--- src/rtl/alu_op_sequencer.sv ---
// Initiator for the combinational 64-bit ALU: accepts an op request, holds the ALU
// inputs for the op's settle time, captures result/flags and returns a response.
module alu_op_sequencer #(
   parameter int WIDTH       = 64,
   parameter int SETTLE_FAST = 1,
   parameter int SETTLE_MUL  = 4,
   parameter int SETTLE_DIV  = 8
) (
   input  logic             clk,
   input  logic             reset,
   input  logic             req_valid,
   output logic             req_ready,
   input  logic [2:0]       req_op,
   input  logic [WIDTH-1:0] req_a,
   input  logic [WIDTH-1:0] req_b,
   output logic [WIDTH-1:0] alu_a,
   output logic [WIDTH-1:0] alu_b,
   output logic [2:0]       alu_select,
   input  logic [WIDTH-1:0] alu_result,
   input  logic             alu_overflow,
   output logic             rsp_valid,
   input  logic             rsp_ready,
   output logic [WIDTH-1:0] rsp_result,
   output logic             rsp_zero,
   output logic             rsp_overflow,
   output logic             rsp_error,
   output logic             busy
);

   localparam int SETTLE_MD  = (SETTLE_DIV > SETTLE_MUL) ? SETTLE_DIV : SETTLE_MUL;
   localparam int SETTLE_MAX = (SETTLE_MD > SETTLE_FAST) ? SETTLE_MD : SETTLE_FAST;
   localparam int CNT_W      = $clog2(SETTLE_MAX + 1);

   localparam logic [2:0] OP_ADD = 3'd1;
   localparam logic [2:0] OP_SUB = 3'd2;
   localparam logic [2:0] OP_MUL = 3'd3;
   localparam logic [2:0] OP_DIV = 3'd4;

   typedef enum logic [1:0] {IDLE, ISSUE, RESP} state_t;

   state_t           state_q, state_d;
   logic [CNT_W-1:0] cnt_q, cnt_d;
   logic [WIDTH-1:0] alu_a_q, alu_a_d;
   logic [WIDTH-1:0] alu_b_q, alu_b_d;
   logic [2:0]       alu_select_q, alu_select_d;
   logic [WIDTH-1:0] rsp_result_q, rsp_result_d;
   logic             rsp_zero_q, rsp_zero_d;
   logic             rsp_overflow_q, rsp_overflow_d;
   logic             rsp_error_q, rsp_error_d;
   logic             req_ready_q, req_ready_d;
   logic             rsp_valid_q, rsp_valid_d;
   logic             busy_q, busy_d;

   function automatic logic [CNT_W-1:0] settle_of(input logic [2:0] op);
      case (op)
         OP_MUL:  return CNT_W'(SETTLE_MUL);
         OP_DIV:  return CNT_W'(SETTLE_DIV);
         default: return CNT_W'(SETTLE_FAST);
      endcase
   endfunction

   always_comb begin
      // NOTE: every _d starts as its _q, so any path that does not assign it holds state and no latch is inferred.
      state_d        = state_q;
      cnt_d          = cnt_q;
      alu_a_d        = alu_a_q;
      alu_b_d        = alu_b_q;
      alu_select_d   = alu_select_q;
      rsp_result_d   = rsp_result_q;
      rsp_zero_d     = rsp_zero_q;
      rsp_overflow_d = rsp_overflow_q;
      rsp_error_d    = rsp_error_q;

      case (state_q)
         IDLE: begin
            if (req_valid && req_ready_q) begin
               if (req_op == 3'd0 || req_op == 3'd7) begin
                  state_d        = RESP;
                  rsp_result_d   = '0;
                  rsp_zero_d     = 1'b0;
                  rsp_overflow_d = 1'b0;
                  rsp_error_d    = 1'b1;
               end else if (req_op == OP_DIV && req_b == '0) begin
                  state_d        = RESP;
                  rsp_result_d   = '1;
                  rsp_zero_d     = 1'b0;
                  rsp_overflow_d = 1'b0;
                  rsp_error_d    = 1'b1;
               end else begin
                  state_d      = ISSUE;
                  alu_a_d      = req_a;
                  alu_b_d      = req_b;
                  alu_select_d = req_op;
                  cnt_d        = settle_of(req_op);
               end
            end
         end
         ISSUE: begin
            if (cnt_q == CNT_W'(1)) begin
               // Zero is derived from the captured value; the ALU's own zero flag is not wired in.
               rsp_result_d   = alu_result;
               rsp_zero_d     = ~|alu_result;
               rsp_overflow_d = (alu_select_q == OP_ADD || alu_select_q == OP_SUB) ? alu_overflow : 1'b0;
               rsp_error_d    = 1'b0;
               alu_select_d   = '0;
               state_d        = RESP;
            end else begin
               cnt_d = cnt_q - CNT_W'(1);
            end
         end
         RESP: begin
            if (rsp_ready) state_d = IDLE;
         end
         default: state_d = IDLE;
      endcase

      // Handshake/status outputs are registered from the next state.
      req_ready_d = (state_d == IDLE);
      rsp_valid_d = (state_d == RESP);
      busy_d      = (state_d != IDLE);
   end

   always_ff @(posedge clk) begin
      // NOTE: non-blocking so every flop samples the pre-edge _d values together.
      if (reset) begin
         state_q        <= IDLE;
         cnt_q          <= '0;
         alu_a_q        <= '0;
         alu_b_q        <= '0;
         alu_select_q   <= '0;
         rsp_result_q   <= '0;
         rsp_zero_q     <= 1'b0;
         rsp_overflow_q <= 1'b0;
         rsp_error_q    <= 1'b0;
         req_ready_q    <= 1'b1;
         rsp_valid_q    <= 1'b0;
         busy_q         <= 1'b0;
      end else begin
         state_q        <= state_d;
         cnt_q          <= cnt_d;
         alu_a_q        <= alu_a_d;
         alu_b_q        <= alu_b_d;
         alu_select_q   <= alu_select_d;
         rsp_result_q   <= rsp_result_d;
         rsp_zero_q     <= rsp_zero_d;
         rsp_overflow_q <= rsp_overflow_d;
         rsp_error_q    <= rsp_error_d;
         req_ready_q    <= req_ready_d;
         rsp_valid_q    <= rsp_valid_d;
         busy_q         <= busy_d;
      end
   end

   assign req_ready    = req_ready_q;
   assign rsp_valid    = rsp_valid_q;
   assign busy         = busy_q;
   assign alu_a        = alu_a_q;
   assign alu_b        = alu_b_q;
   assign alu_select   = alu_select_q;
   assign rsp_result   = rsp_result_q;
   assign rsp_zero     = rsp_zero_q;
   assign rsp_overflow = rsp_overflow_q;
   assign rsp_error    = rsp_error_q;

endmodule
--- config.mk ---
export PLATFORM = ihp-sg13g2
export DESIGN_NAME = alu_op_sequencer
export DESIGN_NICKNAME = d
export VERILOG_FILES = /design/src/rtl/alu_op_sequencer.sv
export SDC_FILE = /design/constraint.sdc
export NUM_CORES = 1
export LEC_CHECK = 0
export ABC_AREA = 1
export BUFFER_PORTS_ARGS = -buffer_cell sg13g2_buf_2
export CORE_ASPECT_RATIO = 0.75
export CORE_MARGIN = 30
export CORE_UTILIZATION = 55
export DETAILED_ROUTE_END_ITERATION = 8
export PLACE_DENSITY = 0.83
export SLEW_MARGIN = 30
export SYNTH_ARGS = -nofsm -noshare
export SYNTH_HDL_FRONTEND = slang
export SYNTH_SLANG_ARGS = --single-unit
--- constraint.sdc ---
create_clock -name clk -period 2 [get_ports clk]
set_input_delay 0.2 -clock clk [delete_from_list [all_inputs] [get_ports clk]]
set_output_delay 0.2 -clock clk [all_outputs]
set_load 0.05 [all_outputs]
==> flow_summary.toml, run 1 <==
[cells_and_area]
antennaDiodeCount = 0
finalNonFillerCells = 1880
drive_gt1_share_pct = 30.1
layout_commonest_cell = "buf_2"
nets = 2079
syn2layout_area_growth_pct = 33.7
stdcell_area_mm2 = 0.0252
mostFrequentLayoutCells = "buf_2 (415), dfrbpq_1 (206), tiehi (206), a21oi_1 (201), inv_1 (136)"

[critical_path]
path_class = "input port to flip-flop"
worstPathRequired_ps = 2170
arrival_ps = 1830
end_kind = "flip-flop"
cp_max_fo = 8
crit_path_start_kind = "input port"

[logic_synthesis]
postSynthCellCount = 1185
synth_seq_cells = 206
yosys_warnings = 1
yosysSeqAreaShare_pct = 53.4
synthDistinctLibCells = 30
syn_area_per_cell_um2 = 15.9
syn_area_mm2 = 0.0189

[clocking]
postCtsSetupBuffers = 0
cts_inserted_buffers = 31
cts_sinks = 206
cts-root-buf = "buf_8"
htree_num_levels = 2
hold_buffers = 0
cts_tree = "built"
insertion_delay_ps = 300
clk_path_buf_depth = 3
path_clk_slew_ps = 30
ctsResizeCount = 0

[sta]
max_freq_mhz = 605
drv_fanout = 0
timing.setup.tns_ps = 0
post-route-period-util_pct = 82.6
worst_pin_slew_ps = 325
setup_viol = 0
rsz0062_at_grt = "false"
finalWorstSetupSlack_ps = 348
fin_worst_skew_ps = 7.70
hold_ws_ps = 88.7
fin_crit_ps = 1650
slew_headroom_pct = 87.0
drv_slew = 0
finalHoldViolations = 0

[power]
peakVddDrop_mv = 8.52
cellInternalPower_mw = 9.40
powerDensity_mw_per_mm2 = 507
total_leakage_power_nw = 712
switching_power_mw = 3.41
p_seq_share_pct = 51.0
swShare_pct = 26.6
power_frac_comb_pct = 22.6
pwr-share-clk_pct = 26.4

[hold_path]
holdCritPathClass = "input port to flip-flop"

[flow_run]
drv_cap = 0

[placed_design]
port_buffers = 400
dpl_cell_area_mm2 = 0.0238
hpwlAfterDp_um = 43400
dp_cells = 1846
gp_congestion = 0.627
place_ws_ps = 35.6

[floorplanning]
die_h_um = 220
io_pins = 401
tap_cells = 0
die_area_mm2 = 0.0604
initial_utilization_pct = 55.7
placementRows = 42
core_mm2 = 0.0339
die_x_um = 274

[global_route]
grt_max_degree = 9
grt_pass1_wl_um = 73700
gr-total-overflow = 0
grt_pass1_vias = 9984
grtUsageTotal_pct = 10.7
antenna_found_initial = 0

[route]
drt-initial-drc-count = 468
detail-route-antenna-nets = 0
num_vias = 9940
routedWlPerCell_um = 27.3
via_per_inst = 5.29
drc_errors = 0
wl_um = 51400
first_pass_iters = 4

[run_status]
status = "complete, no violations"
==> critical path, stage by stage <==
cell	delay (ps)
buf_2	70
nor2_2	80
nand2_2	110
nor2b_2	70
nand2_2	80
nor3_2	110
nand2_2	110
nand3_1	170
nand2_2	130
inv_4	60
buf_2	80
buf_1	180
buf_1	230
nor2_2	70
nor2_2	60
==> cell type report <==
class	instances	area [um^2]
repair buffers	545	4760
clock inverters	1	7.26
inverters	139	769
fillers	1526	8670
flip-flops and latches	206	10100
multi-input cells	750	6730
clock buffers	33	1390
tie cells	206	1500
==> cells in the mapped netlist <==
master    number  area [um^2]
nand4_1        5         54.4
dfrbpq_1     206        10100
buf_1         28          203
xnor2_1        2         29.0
or2_1          3         27.2
tiehi          1         7.26
nor2b_2        1         12.7
inv_2          1         7.26
nor4_1         9         98.0
buf_4         13          189
nor3_1         2         18.1
inv_1        136          740
buf_2         25          227
nor2_1        93          675
a21oi_1      201         1820
nand2b_1       4         36.3
inv_4          2         21.8
xor2_1         1         14.5
nor3_2         2         32.7
nand2_1       99          719
buf_16         6          272
buf_8         17          401
o21ai_1      130         1180
nand3_1       76          689
and3_1         2         25.4
and2_1         4         36.3
nand2_2        4         43.5
nand3b_1       3         38.1
nor2b_1        6         54.4
nor2_2       103         1120
==> state kept, by name, indices dropped and copies added (netlist names) <==
name,count
alu_select,3
alu_a,64
req_ready,1
rsp_valid,1
rsp_error,1
rsp_overflow,1
rsp_zero,1
rsp_result,64
busy,1
alu_b,64
cnt_q,4
state_q,1
==> worst paths after layout <==
check | start | to | slack, ps | cells after the start
worst max-delay path | req_op[1] | rsp_result[59] | 350 | 15
worst min register to register | alu_b[57] | alu_b[57] | 280 | 2
worst max register to register | state_q[0] | rsp_result[59] | 350 | 12
worst min-delay path | reset | cnt_q[0] | 90 | 2
==> routing by layer <==
layer	wire [um]	up-vias	track usage (%)
Metal5	3	-	0
Metal4	1930	2	0.309
Metal3	22700	288	17.1
Metal2	26700	4460	26.4
Metal1	-	5190	-
==> power groups by stage <==
stage / sequential, mW / combinational, mW / clock [mW]
final: 6.53 / 2.90 / 3.38
after global routing: 6.57 / 3.12 / 3.53
after CTS: 6.53 / 2.90 / 3.40
after detailed placement: 6.58 / 2.88 / 0
after global placement: 6.56 / 2.83 / 0
after floorplan: 7.43 / 1.20 / 0
==> cell families (layout without fill, tap and decap cells) <==
| family | count (synthesis) | after routing | share of synthesized area (%) |
|---|---|---|---|
| flops | 206 | 206 | 53.4 |
| simple gates | 416 | 416 | 19.5 |
| xor+xnor | 3 | 3 | 0.231 |
| other cells | 1 | 206 | 0.0384 |
| buf+inv | 228 | 718 | 10.9 |
| compound gates | 331 | 331 | 15.9 |
==> through the flow <==
stage	total power, mW	utilization, %
final	12.8	74.4
after global routing	13.2	74.4
after CTS	12.8	74.4
after detailed placement	9.45	70.3
after global placement	9.39	70.3
after floorplan	8.63	-
No activity file was read; power rests on OpenSTA's default activity.
==> run 2, diff against run 1 <==
CORE_UTILIZATION = 52   (was 55)
PLACE_DENSITY = 0.79   (was 0.83)
clock period = 1.66 ns   (was 2 ns; I/O delays follow)
==> run 2 against run 1 <==
Compared with the run above: register-to-register slack worse by 190 ps; total power up 22%; worst setup slack worse by 190 ps; die area up 4.3%; critical endpoint is now rsp_result[53]; highest routed layer unchanged; critical path type is now flip-flop to flip-flop; largest power group unchanged.
==> flow_summary.toml, run 2 (same netlist as run 1, synthesis figures left out) <==
[cells_and_area]
syn2layout_area_growth_pct = 36.0
mostFrequentLayoutCells = "buf_2 (429), dfrbpq_1 (206), tiehi (206), a21oi_1 (201), inv_1 (136)"
nets = 2098
layout_commonest_cell = "buf_2"
antennaDiodeCount = 0
drive_gt1_share_pct = 31.6
nFillCells = 1645

[sta]
setup_viol = 0
worst_pin_slew_ps = 366
finalHoldViolations = 0
max_freq_mhz = 664
fin_worst_skew_ps = 9.18
hold_ws_ps = 53.2
rsz0062_at_grt = "false"
fin_crit_ps = 1510
drv_slew = 0
slew_headroom_pct = 85.4
post-route-period-util_pct = 90.8
drv_fanout = 0
timing.setup.tns_ps = 0

[global_route]
antenna_found_initial = 0
gr-total-overflow = 0
grt_pass1_wl_um = 75900
grt_max_degree = 9
grt_pass1_vias = 10100
grtUsageTotal_pct = 10.6

[route]
routedWlPerCell_um = 28.1
wl_um = 53400
drc_errors = 0
drt-initial-drc-count = 454
via_per_inst = 5.32
detail-route-antenna-nets = 0
first_pass_iters = 5
num_vias = 10100

[clocking]
insertion_delay_ps = 310
postCtsSetupBuffers = 0
cts-root-buf = "buf_8"
cts_inserted_buffers = 31
cts_sinks = 206
clk_path_buf_depth = 3
hold_buffers = 0
path_clk_slew_ps = 30
htree_num_levels = 2
cts_tree = "built"

[flow_run]
drv_cap = 0

[critical_path]
crit_buf_inv = 2
path_class = "flip-flop to flip-flop"
cp-startpoint = "rsp_valid"
end_kind = "flip-flop"
worstPathRequired_ps = 1840
max_stage_delay_ps = 230
cp_max_fo = 8
r2r_start = "rsp_valid"
cp_top_family = "simple AND/OR/NAND/NOR gates"
crit_path_cell_trace = "nor2_1, and3_2, or2_1, buf_1, buf_1, nand3_1, nand2_1, nor2_2"
crit_path_start_kind = "flip-flop"
arrival_ps = 1690
crit_top_cell = "buf_1"
worst_path_max_delay_cell = "buf_1"

[placed_design]
hpwlAfterDp_um = 45100
gp_congestion = 0.615
port_buffers = 400

[power]
swShare_pct = 26.7
peakVddDrop_mv = 16.5
total_power_mw = 15.6
power_frac_comb_pct = 23.4
cellInternalPower_mw = 11.4
p_seq_share_pct = 50.4
switching_power_mw = 4.17
powerDensity_mw_per_mm2 = 608
pwr-share-clk_pct = 26.1
total_leakage_power_nw = 803

[floorplanning]
core_mm2 = 0.0357
tap_cells = 0
die_x_um = 280
initial_utilization_pct = 53.0
die_h_um = 225
io_pins = 401
placementRows = 43
die_area_mm2 = 0.0630

[run_status]
status = "complete, no violations"

[hold_path]
holdCritPathClass = "input port to flip-flop"
min-delay-start = "reset"
==> run 2: cell count changes in the layout (fill, tap and decap cells not counted), sizes merged <==
| cell | delta |
|---|---|
| buf | +19 |
==> run 2: power by group through the flow <==
stage | clock network (mW) | logic, mW | registers [mW]
floorplan | 0 | 1.45 | 8.95
global placement | 0 | 3.56 | 7.90
detailed placement | 0 | 3.63 | 7.92
CTS | 4.12 | 3.66 | 7.87
global route | 4.29 | 3.93 | 7.92
finish | 4.08 | 3.66 | 7.87
==> run 2: final cells by class <==
type | count | area [um^2] | area share [%]
clock inverter | 1 | 7.26 | 0.0283
multi-input combinational | 750 | 6730 | 26.2
sequential | 206 | 10100 | 39.3
inverter | 139 | 769 | 3.00
clock buffer | 33 | 1390 | 5.40
tie | 206 | 1500 | 5.82
timing repair buffer | 564 | 5200 | 20.3
==> run 2: path summary, 6_finish.rpt <==
path                    endpoint  slack (ps)  depth (start not counted)
hold / removal          cnt_q[1]          50                          2
hold reg to reg        alu_a[22]         290                          2
setup / recovery  rsp_result[53]         150                          8
setup reg to reg  rsp_result[53]         150                          8
==> run 2: repair_timing <==
action | in CTS | in global routing
setup endpoints to repair | 0 | 28
hold endpoints to repair | 0 | 0
resized for setup | 0 | 3
==> run 2: metrics by stage <==
step / setup slack [ps] / util (%) / instance area (um^2) / instances
global placement: 91.1 / 68.1 / 24300 / 1863
floorplan: 385 / - / 20400 / 1390
detailed placement: -189 / 68.1 / 24300 / 1865
global route: 7.48 / 72.0 / 25700 / 1899
CTS: 39.6 / 72.0 / 25700 / 1899
finish: 153 / 72.0 / 25700 / 1899
==> run 2: per-layer routing <==
metal	wire length (um)	global-route usage, %
Metal2	28100	26.4
Metal3	23800	17.0
Metal4	1420	0.0675
Metal5	13	0
==> run 3, diff against run 2 <==
CORE_MARGIN = default   (was 30)
==> run 3 against run 2 <==
Compared with the run above: clock power about the same; worst hold slack about the same; sequential power about the same; sequential cell count unchanged; largest cell class unchanged; largest power group unchanged.
==> flow_summary.toml, run 3 (same netlist as run 1, synthesis figures left out) <==
[sta]
timing.setup.tns_ps = 0
fin_worst_skew_ps = 8.97
setup_viol = 0
worst_pin_slew_ps = 291
finalWorstSetupSlack_ps = 166
hold_ws_ps = 53.0
drv_slew = 0
drv_fanout = 0
finalHoldViolations = 0
post-route-period-util_pct = 90.0
max_freq_mhz = 670
slew_headroom_pct = 88.4
fin_crit_ps = 1490
rsz0062_at_grt = "false"

[critical_path]
path_class = "flip-flop to flip-flop"
end_kind = "flip-flop"
cp_max_fo = 8
arrival_ps = 1670
worstPathRequired_ps = 1840
crit_path_start_kind = "flip-flop"
reg2reg_slack_ps = 170

[route]
wl_metal2_um = 24400
wl_metal3_um = 21400
wl_um = 47400
drc_errors = 0
via_per_inst = 5.23
detail-route-antenna-nets = 0
routedWlPerCell_um = 25.0
drt-initial-drc-count = 500
first_pass_iters = 5
metal4_length_um = 1570
num_vias = 9898

[clocking]
insertion_delay_ps = 300
cts_sinks = 206
clk_path_buf_depth = 3
cts_tree = "built"
hold_buffers = 0
path_clk_slew_ps = 30
cts-root-buf = "buf_8"
htree_num_levels = 2
cts_inserted_buffers = 31
ctsResizeCount = 0
postCtsSetupBuffers = 0

[power]
pwr-share-clk_pct = 26.4
power_frac_comb_pct = 22.8
swShare_pct = 26.5
switching_power_mw = 4.11
p_seq_share_pct = 50.9
powerDensity_mw_per_mm2 = 607
total_leakage_power_nw = 801
peakVddDrop_mv = 12.8
cellInternalPower_mw = 11.4

[floorplanning]
initial_utilization_pct = 53.0
io_pins = 401
die_x_um = 255
core_mm2 = 0.0357
placementRows = 43
die_h_um = 200
die_area_mm2 = 0.0510
tap_cells = 0

[cells_and_area]
final_util_pct = 71.6
mostFrequentLayoutCells = "buf_2 (420), dfrbpq_1 (206), tiehi (206), a21oi_1 (201), inv_1 (136)"
layout_commonest_cell = "buf_2"
antennaDiodeCount = 0
syn2layout_area_growth_pct = 35.2
finalNonFillerCells = 1892
area.sequential_mm2 = 0.0101
nets = 2091
nFillCells = 1702
drive_gt1_share_pct = 30.9
multi_input_area_mm2 = 0.00673

[placed_design]
port_buffers = 400
place_ws_ps = -169
hpwlAfterDp_um = 39600
dp_cells = 1858
gp_congestion = 0.610

[global_route]
grtUsageTotal_pct = 11.8
gr-total-overflow = 0
grt_pass1_vias = 10200
antenna_found_initial = 0
grt_max_degree = 9
grt_pass1_wl_um = 70200

[flow_run]
drv_cap = 0

[hold_path]
holdCritPathClass = "input port to flip-flop"

[run_status]
status = "complete, no violations"
==> run 3: cell types whose count changed in the layout (fill, tap and decap cells not counted) <==
cell    delta
and3_2     -1
and3_1     +1
buf_4      -2
buf_1      +8
buf_2      -9
buf_8      -4
==> run 3: worst max-delay path: stages (launching register included) <==
cell and delay (ps):
dfrbpq_1 200, inv_2 50, nor2_1 80, nand3b_1 140
nor2_2 80, or2_1 120, nand2_2 110, inv_4 70
buf_8 100, buf_8 70, buf_1 220, nor2_2 80
nor2_2 60
==> run 3: power by group through the flow <==
stage,sequential (mW),clock [mW],combinational [mW]
final,7.88,4.09,3.53
after global routing,7.93,4.29,3.78
after CTS,7.88,4.12,3.52
after detailed placement,7.93,0,3.50
after global placement,7.92,0,3.43
after floorplan,8.95,0,1.45
==> run 3: metal layers <==
layer | part of all wire [%] | up-vias | global-route usage [%]
Metal1 | - | 5221 | -
Metal2 | 52 | 4419 | 28.6
Metal3 | 45 | 258 | 19.2
Metal4 | 3.3 | 0 | 0.269
Metal5 | 0 | - | 0
==> run 3: cell type report <==
| cell class | instances | share of cell area (%) |
|---|---|---|
| tie | 206 | 5.86 |
| sequential | 206 | 39.5 |
| multi-input combinational | 750 | 26.3 |
| inverter | 139 | 3.01 |
| clock inverter | 1 | 0.0284 |
| clock buffer | 33 | 5.44 |
| timing repair buffer | 557 | 19.8 |
==> run 3: metrics by stage <==
stage | power [mW] | area [um^2]
2_1_floorplan | 10.4 | 20400
3_3_place_gp | 11.3 | 24100
3_5_place_dp | 11.4 | 24100
4_1_cts | 15.5 | 25500
5_1_grt | 16.0 | 25500
6_report | 15.5 | 25500
==> run 3: worst paths after layout <==
path / startpoint / to / cells after the start
setup / recovery: cnt_q[0] / rsp_result[24] / 12
hold / removal: reset / rsp_error / 2
setup reg to reg: cnt_q[0] / rsp_result[24] / 12
hold reg to reg: alu_b[3] / alu_b[3] / 2
